**config.mk**
```make
export PLATFORM = asap7
export DESIGN_NAME = reg_dump_reader
export DESIGN_NICKNAME = d
export VERILOG_FILES = /design/src/rtl/reg_dump_reader_pkg.sv /design/src/rtl/reg_byte_serializer.sv /design/src/rtl/reg_dump_reader.sv
export SDC_FILE = /design/constraint.sdc
export NUM_CORES = 1
export LEC_CHECK = 0
export BUFFER_PORTS_ARGS = -buffer_cell BUFx3_ASAP7_75t_R
export CAP_MARGIN = 5
export CORE_MARGIN = 1.2
export CORE_UTILIZATION = 60
export CORNER = BC
export CTS_BUF_LIST = BUFx16f_ASAP7_75t_R
export DETAILED_ROUTE_END_ITERATION = 10
export PLACE_DENSITY = 0.86
export SLEW_MARGIN = 20
export SYNTH_ARGS = -nofsm -noshare
export SYNTH_HDL_FRONTEND = slang
export SYNTH_SLANG_ARGS = --single-unit
```
**constraint.sdc**
```tcl
# times in ps, capacitances in fF
create_clock -name clk -period 535 [get_ports clk]
set_input_delay 53.5 -clock clk [delete_from_list [all_inputs] [get_ports clk]]
set_output_delay 53.5 -clock clk [all_outputs]
set_load 1 [all_outputs]
```
**src/rtl/reg_dump_reader_pkg.sv**
```systemverilog
// Shared definitions for the register dump reader and its byte serializer.
package reg_dump_reader_pkg;

  // Register file index width (32 architectural registers).
  localparam int IDX_W = 5;

  // Dump sequencer states.
  typedef enum logic [1:0] {
    ST_IDLE   = 2'd0,
    ST_SELECT = 2'd1,
    ST_SEND   = 2'd2,
    ST_DONE   = 2'd3
  } state_t;

  // Number of bytes needed to carry one word of the given width.
  function automatic int bytes_of(input int width);
    return width / 8;
  endfunction

  // Width of a counter that indexes bytes 0..nbytes-1 (at least one bit).
  function automatic int cnt_w(input int nbytes);
    return (nbytes < 2) ? 1 : $clog2(nbytes);
  endfunction

endpackage

```
**src/rtl/reg_byte_serializer.sv**
```systemverilog
// Loads a word and presents it one byte at a time, least significant byte
// first. The caller owns the valid/ready handshake and pulses shift on
// every accepted byte; last_byte flags the final byte of the word.
module reg_byte_serializer
  import reg_dump_reader_pkg::*;
#(
  parameter int WIDTH = 32
) (
  input  logic             clk,
  input  logic             rst_n,
  input  logic             load,
  input  logic [WIDTH-1:0] word,
  input  logic             shift,
  output logic [7:0]       data,
  output logic             last_byte
);

  localparam int BYTES = bytes_of(WIDTH);
  localparam int CW    = cnt_w(BYTES);
  localparam logic [CW-1:0] LAST_CNT = CW'(BYTES - 1);

  logic [WIDTH-1:0] shreg_r;
  logic [CW-1:0]    cnt_r;

  // Capture a fresh word on load, otherwise drop the accepted byte on shift.
  always_ff @(posedge clk or negedge rst_n) begin
    if (!rst_n) begin
      shreg_r <= '0;
      cnt_r   <= '0;
    end else if (load) begin
      shreg_r <= word;
      cnt_r   <= '0;
    end else if (shift) begin
      shreg_r <= shreg_r >> 32'd8;
      cnt_r   <= cnt_r + CW'(1);
    end else begin
      shreg_r <= shreg_r;
      cnt_r   <= cnt_r;
    end
  end

  assign data      = shreg_r[7:0];
  assign last_byte = (cnt_r == LAST_CNT);

endmodule

```
**src/rtl/reg_dump_reader.sv**
```systemverilog
// Debug-side register file dumper: walks the debug read port over an index
// range (wrapping 31->0), snapshots each register in its SELECT cycle and
// streams the value out LSB-first on a valid/ready byte interface.
module reg_dump_reader
  import reg_dump_reader_pkg::*;
#(
  parameter int WIDTH = 32
) (
  input  logic             clk,
  input  logic             reset,
  input  logic             start,
  input  logic [4:0]       first_sel,
  input  logic [4:0]       last_sel,
  output logic [4:0]       Debug_Source_select,
  input  logic [WIDTH-1:0] Debug_out,
  output logic [7:0]       byte_data,
  output logic             byte_valid,
  input  logic             byte_ready,
  output logic             byte_last,
  output logic [4:0]       idx_out,
  output logic             busy,
  output logic             done
);

  localparam int BYTES = bytes_of(WIDTH);

  state_t           state_r, state_s;
  logic [IDX_W-1:0] idx_r, idx_s;
  logic [IDX_W-1:0] end_r, end_s;
  logic [IDX_W-1:0] sel_r, sel_s;
  logic             busy_r, valid_r, done_r, final_reg_r;
  logic             load_s, shift_s, accept_s, ser_last_s;

  // Next-state, index bookkeeping and serializer control.
  always_comb begin
    state_s  = state_r;
    idx_s    = idx_r;
    end_s    = end_r;
    sel_s    = sel_r;
    load_s   = 1'b0;
    shift_s  = 1'b0;
    accept_s = valid_r && byte_ready;
    case (state_r)
      ST_IDLE: begin
        if (start) begin
          idx_s   = first_sel;
          end_s   = last_sel;
          sel_s   = first_sel;
          state_s = ST_SELECT;
        end else begin
          state_s = ST_IDLE;
        end
      end
      ST_SELECT: begin
        // Debug_out is combinational from sel_r; snapshot it now.
        load_s  = 1'b1;
        state_s = ST_SEND;
      end
      ST_SEND: begin
        if (accept_s) begin
          shift_s = 1'b1;
          if (ser_last_s) begin
            if (idx_r == end_r) begin
              state_s = ST_DONE;
            end else begin
              idx_s   = idx_r + 5'd1;
              sel_s   = idx_r + 5'd1;
              state_s = ST_SELECT;
            end
          end else begin
            state_s = ST_SEND;
          end
        end else begin
          state_s = ST_SEND;
        end
      end
      ST_DONE: begin
        state_s = ST_IDLE;
      end
      default: begin
        state_s = ST_IDLE;
      end
    endcase
  end

  // State, index and registered status outputs.
  always_ff @(posedge clk or negedge reset) begin
    if (!reset) begin
      state_r     <= ST_IDLE;
      idx_r       <= '0;
      end_r       <= '0;
      sel_r       <= '0;
      busy_r      <= 1'b0;
      valid_r     <= 1'b0;
      done_r      <= 1'b0;
      final_reg_r <= 1'b0;
    end else begin
      state_r     <= state_s;
      idx_r       <= idx_s;
      end_r       <= end_s;
      sel_r       <= sel_s;
      busy_r      <= (state_s == ST_SELECT) || (state_s == ST_SEND);
      valid_r     <= (state_s == ST_SEND);
      done_r      <= (state_s == ST_DONE);
      final_reg_r <= (idx_s == end_s);
    end
  end

  reg_byte_serializer #(.WIDTH(WIDTH)) u_ser (
    .clk       (clk),
    .rst_n     (reset),
    .load      (load_s),
    .word      (Debug_out),
    .shift     (shift_s),
    .data      (byte_data),
    .last_byte (ser_last_s)
  );

  assign Debug_Source_select = sel_r;
  assign idx_out             = idx_r;
  assign busy                = busy_r;
  assign byte_valid          = valid_r;
  assign done                = done_r;
  assign byte_last           = valid_r && ser_last_s && final_reg_r;

endmodule

```
==> run summary, run 1 <==
The area added between synthesis and finish came out at 20.8%. The total internal power came out at 0.621 mW. The final hold violation count came to 0. The static leakage came out at between 20 and 30 nW.

In the routed design, unresolved DRC markers number 0. The number of vias per cell after detailed routing came out at 6.35. The routed wirelength normalized by instance count is 1.67 um. The number of violations of the max-capacitance limit is 0.

The clock network burns around 15% of the power. The global-route usage over all layers is 8.00%. The antenna cell count came out at 0. The routed layout has approximately 3000 vias. Cells with a size suffix above 1 make up 34.1% of the layout. The filler cell count is 350. The count of buffers added on input and output ports is 67. Across the routed clock network, the largest skew measured is a little over 3 ps. The share of the yosys chip area belonging to registers is 45.8%. At the end of routability-driven placement, the weighted congestion stood at roughly 0.54. The starting density of the core came out at 63.0%. The layout net count came out at 453.

The part of the total power dissipated in sequential elements came out at a little over a third. The synthesized instance count is 307. The floorplan row count is 31. The number of global-route vias before repair is around 2800. The number of distinct standard cells referenced by the synthesized netlist is 36. The TritonCTS buffer count came out at 5.

The area share of fa/ha/maj cells after synthesis came out at 0%. In this run, placement finished with an instance count of about 460. The clock sink total is 55. The design draws 0.951 mW. The wire length on M2 is 272 um. The number of setup buffers added after CTS is 0. The insertion delay to the later sink of the worst-skew pair is 33 ps. Setup violations remaining at the end of the flow were counted as 0. The detailed-routed wire length on M4 is slightly below 90 um. The achievable frequency is about 3.4 GHz. The final design utilization came out at 76.1%. The actual slew at the worst max-slew pin is 219 ps. The run finished with clean final reports. The CTS tree is done. The total overflow left after global routing is 0. The final period utilization came out at 54.5%. The compound-gate portion of the synthesized area is 24.5%.

The total of cells resized after clock tree synthesis is 0. Along the worst path, the maximum fanout reaches 34. Clock tree synthesis selected as its root buffer the cell BUFx16f. The minimum clock period after layout is 291 ps. The worst-case IR drop observed on VDD is around 4.4 mV. The area of the mapped netlist is 45.5 um2. The cell area after placement came out at 53.2 um2. STA puts the critical path data arrival time at 317 ps. By area, the combinational part of the netlist is dominated by compound AO/OA/AOI/OAI gates. The fraction of power spent switching nets is 34.7%. The area of the core came out at 72.3 um2. The total die area came out at between 100 and 150 um2. The minimum hold slack came out at roughly 32 ps. The number of buffers on the longest clock path is 2. In this run the number of H-tree levels came out at 2. The final non-filler cell area is 55.0 um2. The cell area power density is 17300 nW/um2. The number of top-level design ports is 68.

The worst setup path is captured at a register. In this run the horizontal extent of the chip is 11.1 um. After Yosys synthesis, XOR and XNOR cells account for 3.68% of the synthesized area. The post-route antenna net violation count came out at 0. The number of pins exceeding their max-slew limit in the final report came out at 0. The vertical extent of the die is approximately 11 um.

The total net switching power came out at between 0.3 and 0.4 mW. The required time reported for the critical path endpoint is 561 ps. The maximum number of pins on one net before global-route repair is between 60 and 70. The detailed-router iteration count before antenna repair is 4. Detailed routing placed a total of 379 um of wire on M3. The final setup TNS came out at 0 ps. The area of the multi-input gates came out at 20.8 um2. The min-delay analysis places its worst path in the category input port to asynchronous set/reset pin. The tightest slew margin relative to the limit came out at 31.5%. The worst setup path is launched from a register. Registers take around 21 um2.

The detailed-route wire length is 786 um. The violation count after the first detailed-routing iteration came out at between 80 and 90. The final instance count without filler cells is 470. After legalization and detailed placement, the total HPWL measured between 500 and 600 um.

After clock tree synthesis, the clock-pin slew on the worst setup and hold paths is around 11 ps. The reg-to-reg setup timing slack is about 240 ps. A synthesized cell averages approximately 0.15 um2. The count of cells along the worst register-to-register path is 5.

The final worst slack is ~240 ps. Summing the areas of all and, or, nand and nor instances in the mapped netlist gives 17.4% of the synthesized area. In this run, synthesis produced a sequential element count of 55. The quantity of hold-fixing buffers added after cts is 0. The first global-routing pass estimated around 1300 um of wire. The critical path is of the register to register type.

The count of yosys warnings during synthesis came out at 1. Setup repair after global routing left no endpoint under its margin. The combinational share of power is 50.0%.

Before CTS, the worst setup slack after placement is 251 ps.
==> flip-flops by register name, summed over array words and instances, names as in the netlist <==
signal               count
byte_valid               1
u_ser.shreg_r           32
idx_out                  5
final_reg_r              1
Debug_Source_select      5
busy                     1
u_ser.cnt_r              2
end_r                    5
done                     1
state_r                  2
==> worst paths after layout <==
kind,start,to
min in group clk,Debug_out[29],u_ser.shreg_r[29]
min,reset,end_r[0]
max in group asynchronous,reset,Debug_Source_select[2]
max,state_r[1],u_ser.shreg_r[1]
min reg2reg,Debug_Source_select[4],Debug_Source_select[4]
max reg2reg,state_r[1],u_ser.shreg_r[1]
==> per-layer routing <==
| metal | share of wire [%] | vias to the layer above | track usage, % |
|---|---|---|---|
| M7 | 0 | - | 0 |
| M4 | 11 | 41 | 2.42 |
| M1 | - | 1162 | - |
| M5 | 6.0 | 0 | 3.69 |
| M6 | 0 | 0 | 0 |
| M3 | 48 | 209 | 15.1 |
| M2 | 35 | 1571 | 18.2 |
==> power groups by stage <==
stage          logic (mW)  clock network [mW]  registers (mW)
4_1_cts             0.477               0.145           0.332
2_1_floorplan       0.436                   0           0.316
5_1_grt             0.498               0.150           0.337
3_5_place_dp        0.474                   0           0.335
3_3_place_gp        0.468                   0           0.332
6_report            0.475               0.144           0.332
==> placed cells by master, fill, tap and decap left out, types with 3 or more instances in the layout <==
master and n:
BUFx3 67, DFFASRHQNx1 55, TIEHIx1 55, AO21x1 48
INVx1 32, AND2x2 31, AOI211x1 25, NAND2x1 13
OR3x1 11, AND3x1 10, OA21x2 8, XNOR2x2 5
XNOR2x1 5, BUFx16f 5, INVx2 4, OR2x2 4
AO21x2 3, AOI21x1 3, NOR2x1 3
==> worst max-delay path, stage by stage, from the launching register on <==
cell and delay, ps:
DFFASRHQNx1 60, INVx2 24, AND2x2 25, AND3x1 101, AOI211x1 40, AO21x1 22
==> synth_stat cells <==
cell type / n / area [um2]
NAND3x2: 1 / 0.292
OA211x2: 2 / 0.233
NOR2x1: 3 / 0.262
AND2x2: 31 / 2.71
INVx1: 32 / 1.40
XNOR2x2: 5 / 0.802
XNOR2x1: 5 / 0.875
OR2x2: 4 / 0.350
AND3x2: 1 / 0.102
OAI21x1: 2 / 0.233
NOR3x1: 1 / 0.160
OA21x2: 8 / 0.816
AND3x1: 10 / 0.875
AND4x2: 1 / 0.117
BUFx2: 21 / 1.53
OR5x2: 1 / 0.131
BUFx6f: 3 / 0.437
AOI21x1: 3 / 0.350
OR4x1: 1 / 0.102
AND2x4: 2 / 0.292
AND3x4: 1 / 0.204
AO21x2: 3 / 0.306
AO22x1: 1 / 0.131
OR3x1: 11 / 0.962
TIEHIx1: 1 / 0.0437
AOI211x1: 25 / 4.37
OR3x2: 1 / 0.102
AO21x1: 48 / 4.20
OR3x4: 1 / 0.131
BUFx4f: 1 / 0.117
NAND2x1: 13 / 1.14
AO221x1: 2 / 0.292
BUFx3: 3 / 0.262
AO32x1: 2 / 0.233
DFFASRHQNx1: 55 / 20.8
INVx2: 2 / 0.117
==> area by class of cell <==
class / instances / share of cell area (%)
sequential: 55 / 37.9
clock buffer: 5 / 2.92
multi-input combinational: 189 / 37.8
tap: 62 / 3.29
tie: 55 / 4.37
clock inverter: 3 / 0.345
timing repair buffer: 67 / 10.7
inverter: 34 / 2.76
==> cell families after synthesis <==
logic type             count (synthesis)
flip-flops                            55
other                                  1
buffers and inverters                 62
AND/OR/NAND/NOR                       83
AO/OA/AOI/OAI                         96
XOR/XNOR                              10
No activity file was read; power rests on OpenSTA's default activity.
==> run 2: changes to the inputs <==
ABC_AREA = 1   (was default)
CORE_UTILIZATION = 57   (was 60)
PLACE_DENSITY = 0.82   (was 0.86)
clock period = 280 ps   (was 535 ps; I/O delays follow)
==> run 2 against run 1 <==
Core utilization decreased by 4.1 points. Fmax increased by 19%. Sequential power increased by 77%. Total power increased by 95%. Clock skew increased by 0.17 ps. Global-route usage decreased by 0.15 points. Non-clock buffer count increased by 4. Via count increased by 9.6%. Critical endpoint is now u_ser.shreg_r[23].
==> run summary, run 2 <==
Each instance of the synthesized netlist takes up on average 0.137 um2. Of the available clock period, the critical path in the final layout requires 87.7%. In this run, CTS created clock tree buffers numbering 5. The wire length on M2 is between 300 and 400 um.

The number of distinct standard cells referenced by the synthesized netlist is 29. For this run, design rule violations remaining after detail routing come to 0. The die width came out at 11.6 um.

The actual slew at the worst max-slew pin is around 140 ps. Of the post-synthesis cell area, the dominant cell type holds ~43%. Counting flops per register, the top entry is u_ser.shreg_r. Clock tree synthesis found a total of 55 sinks. DFFASRHQNx1 takes more of the synthesized area than any other cell.

For this configuration, the core starts out at a cell density of 59.4%. The detailed-routed wire length on M4 came out at between 90 and 100 um. The global-route M2 utilization came out at 19.1%. The cell area after placement is 56.8 um2. The path class of the tightest hold or removal check is input port to register. In this run the critical register-to-register path is launched from state_r[1]. Setup repair after global routing left no endpoint under its margin. The power consumption came out at 1.85 mW.

The quantity of hold-fixing buffers added after cts is 0. The count of cells along the worst register-to-register path is 8. The most common cell after layout, fill and taps aside is BUFx3. For this design the top-level I/O count stands at 68.

The share of cells above drive strength 1 is around 27%. After filler insertion, the fill cell instance count of the layout stands at 450. Sorting the synthesized cells by how often they occur yields AO21x1 (68), NOR2x1 (56), DFFASRHQNx1 (55), INVx1 (36). The detailed-route wire length came out at 851 um. The layout net count came out at 507.

The insertion delay to the later sink of the worst-skew pair came out at 34 ps. Before antenna repair, the detailed router went through 3 iterations. The vertical extent of the die is 11.6 um. The minimum clock period after layout came out at around 250 ps.

Global routing finished with a remaining overflow of 0. The proportion of synthesized flip-flops having asynchronous set or reset came out at 100%. The M3 capacity usage during global routing is 14.9%.

The global placement routability congestion is 0.564. The violation count after the first detailed-routing iteration is 94. The antenna cell count came out at 0. The cell family contributing the most delay on the critical path is simple AND/OR/NAND/NOR gates.

After detailed routing, the average wire length per cell comes to 1.61 um. The delay of the slowest cell on the worst path came out at 54 ps. The final setup TNS came out at 0 ps. The area of the multi-input gates came out at 23.1 um2. Setup violations remaining at the end of the flow were counted as 0. The number of buffers on the longest clock path is 2. The worst-case clock skew came out at 3.21 ps. Across the run, the number of max-cap violations was 0. TritonCTS built the clock tree. The maximum fanout count along the critical path came out at 28.

The capture point of the worst reg-to-reg path is u_ser.shreg_r[23]. The area of all sequential standard cells is 20.8 um2. The most used flip-flop cell after synthesis is DFFASRHQNx1. Data on the critical path is required at its endpoint by 299 ps. The count of yosys warnings during synthesis is 1.

The number of vias per cell after detailed routing is around 6.2. On the critical path, the stage with the largest delay is an instance of DFFASRHQNx1. The flip-flop and latch count after synthesis is 55. The library cell appearing most often on the critical path is NOR2x1. For this block, the via count after detailed routing is 3269. In the layout the commonest cells are BUFx3 (70), AO21x1 (68), DFFASRHQNx1 (55), TIEHIx1 (55), NOR2x1 (55).

The data arrival time at the worst-slack endpoint came out at ~260 ps. The worst hold path terminates at u_ser.shreg_r[24]. The cell area power density came out at 31500 nW/um2.

The final non-filler cell area is 58.9 um2. The clock-pin slew on the worst setup and hold paths came out at 13 ps. The amount of wire on M3 after detailed routing came out at 402 um. The total of cells resized after clock tree synthesis came out at 0. Traced cell by cell, the critical path runs through NOR2x2 -> INVx4 -> NOR2x1 -> NOR2x1 -> INVx2 -> BUFx3 -> NOR2x1 -> AO21x1.

The number of pins exceeding their max-slew limit in the final report came out at 0. The global routing M4 resource utilization is 1.82%. The static leakage came out at 29.2 nW. The post-route antenna net violation count came out at 0.

The global-route wire length before repair is 1400 um. The synthesized instance count is 355. After global routing, the most crowded layer is M2. The area of the core is between 80 and 90 um2. Timing would allow up to 4.07 GHz. The startpoint identified for the worst hold timing path is Debug_out[24]. After synthesis the cells add up to 48.6 um2. The critical path endpoint category is a register. Ranked by total cell area, the synthesized netlist is headed by DFFASRHQNx1 (43%), AO21x1 (12%), NOR2x1 (10%), OAI21x1 (4.1%), INVx1 (3.2%). In this run the register-to-register setup slack is ~35 ps. The worst vdd rail ir drop came out at 9.17 mV. The floorplan has 33 rows.

The maximum number of pins on one net before global-route repair is 57. The worst setup path is launched from a register. The number of flip-flops in the largest register came out at 32.

The die covers 135 um2. The worst hold path was traced through 3 stages. The quantity of I/O buffers inserted on ports came out at 67. The flow ran to the end, and the final reports show no timing, DRC or antenna violations. The worst setup path is of the register to register kind. Global routing used 7.85% of the available tracks across all layers. The tightest slew margin relative to the limit came out at 57.2%. In the post-synthesis netlist, the cell with the most instances is AO21x1. The root buffer cell chosen for the clock tree is BUFx16f. The number of global-route vias before repair came to 3068. The number of setup buffers added after CTS is 0.

The final hold violation count is 0. The depth of the CTS H-tree came out at 2. Sequential cells were found to cover 42.9% of the synthesized design area. The number of buffer and inverter stages on the critical path came out at 3.

Relative to the synthesized area, the layout overhead comes to 21.2%. The half-perimeter wire length after placement is 655 um.
## run 2: area by class of cell
| type | instances | area share (%) |
|---|---|---|
| Multi-Input combinational cell | 226 | 39.2 |
| Sequential cell | 55 | 35.4 |
| Timing Repair Buffer | 71 | 10.7 |
| Tie cell | 55 | 4.09 |
| Inverter | 47 | 3.86 |
| Tap cell | 66 | 3.27 |
| Clock buffer | 5 | 2.72 |
| Clock inverter | 3 | 0.817 |
## run 2: tightest hold or removal path: stages
cell and delay, ps:
BUFx3 10, NAND2x1 8, OAI21x1 6
## run 2: cells by family (layout without fill, tap and decap cells)
family	Yosys count	count (layout)	share of synthesized area, %
flops	55	55	42.9
xor+xnor	12	12	4.08
buf+inv	73	126	9.66
other cells	1	55	0.0900
compound gates	102	102	20.3
simple gates	112	112	22.9
## run 2: power breakdown
group          switching [mW]  internal (mW)  leakage (nW)
clock                   0.119          0.170          1.84
combinational           0.493          0.482          21.3
sequential              0.130          0.459          6.12
## run 2: how the worst max path moves through the flow
stage / cells after the start / slack, ps / start / to
floorplan: 10 / 78 / u_ser.cnt_r[0] / final_reg_r
global placement: 8 / 49 / state_r[1] / u_ser.shreg_r[23]
detailed placement: 8 / 42 / state_r[1] / u_ser.shreg_r[23]
CTS: 8 / 39 / state_r[1] / u_ser.shreg_r[23]
global route: 8 / 22 / state_r[1] / u_ser.shreg_r[23]
finish: 8 / 35 / state_r[1] / u_ser.shreg_r[23]
## run 2: per-stage QoR
step / cells / hold WS (ps) / utilization [%] / setup slack [ps]
finish: 528 / 5.54 / 72.0 / 34.5
floorplan: 409 / 11.1 / - / 77.5
detailed placement: 520 / 38.4 / 69.4 / 42.2
global route: 528 / 6.59 / 72.0 / 22.2
global placement: 520 / 38.1 / 69.4 / 49.4
CTS: 528 / 6.66 / 72.0 / 39.1
## run 2: metal layers
metal  up-vias  part of all wire [%]
M5           0                   5.5
M6           0                     0
M7           -                     0
M2        1751                    36
M3         207                    47
M4          45                    11
M1        1266                     -
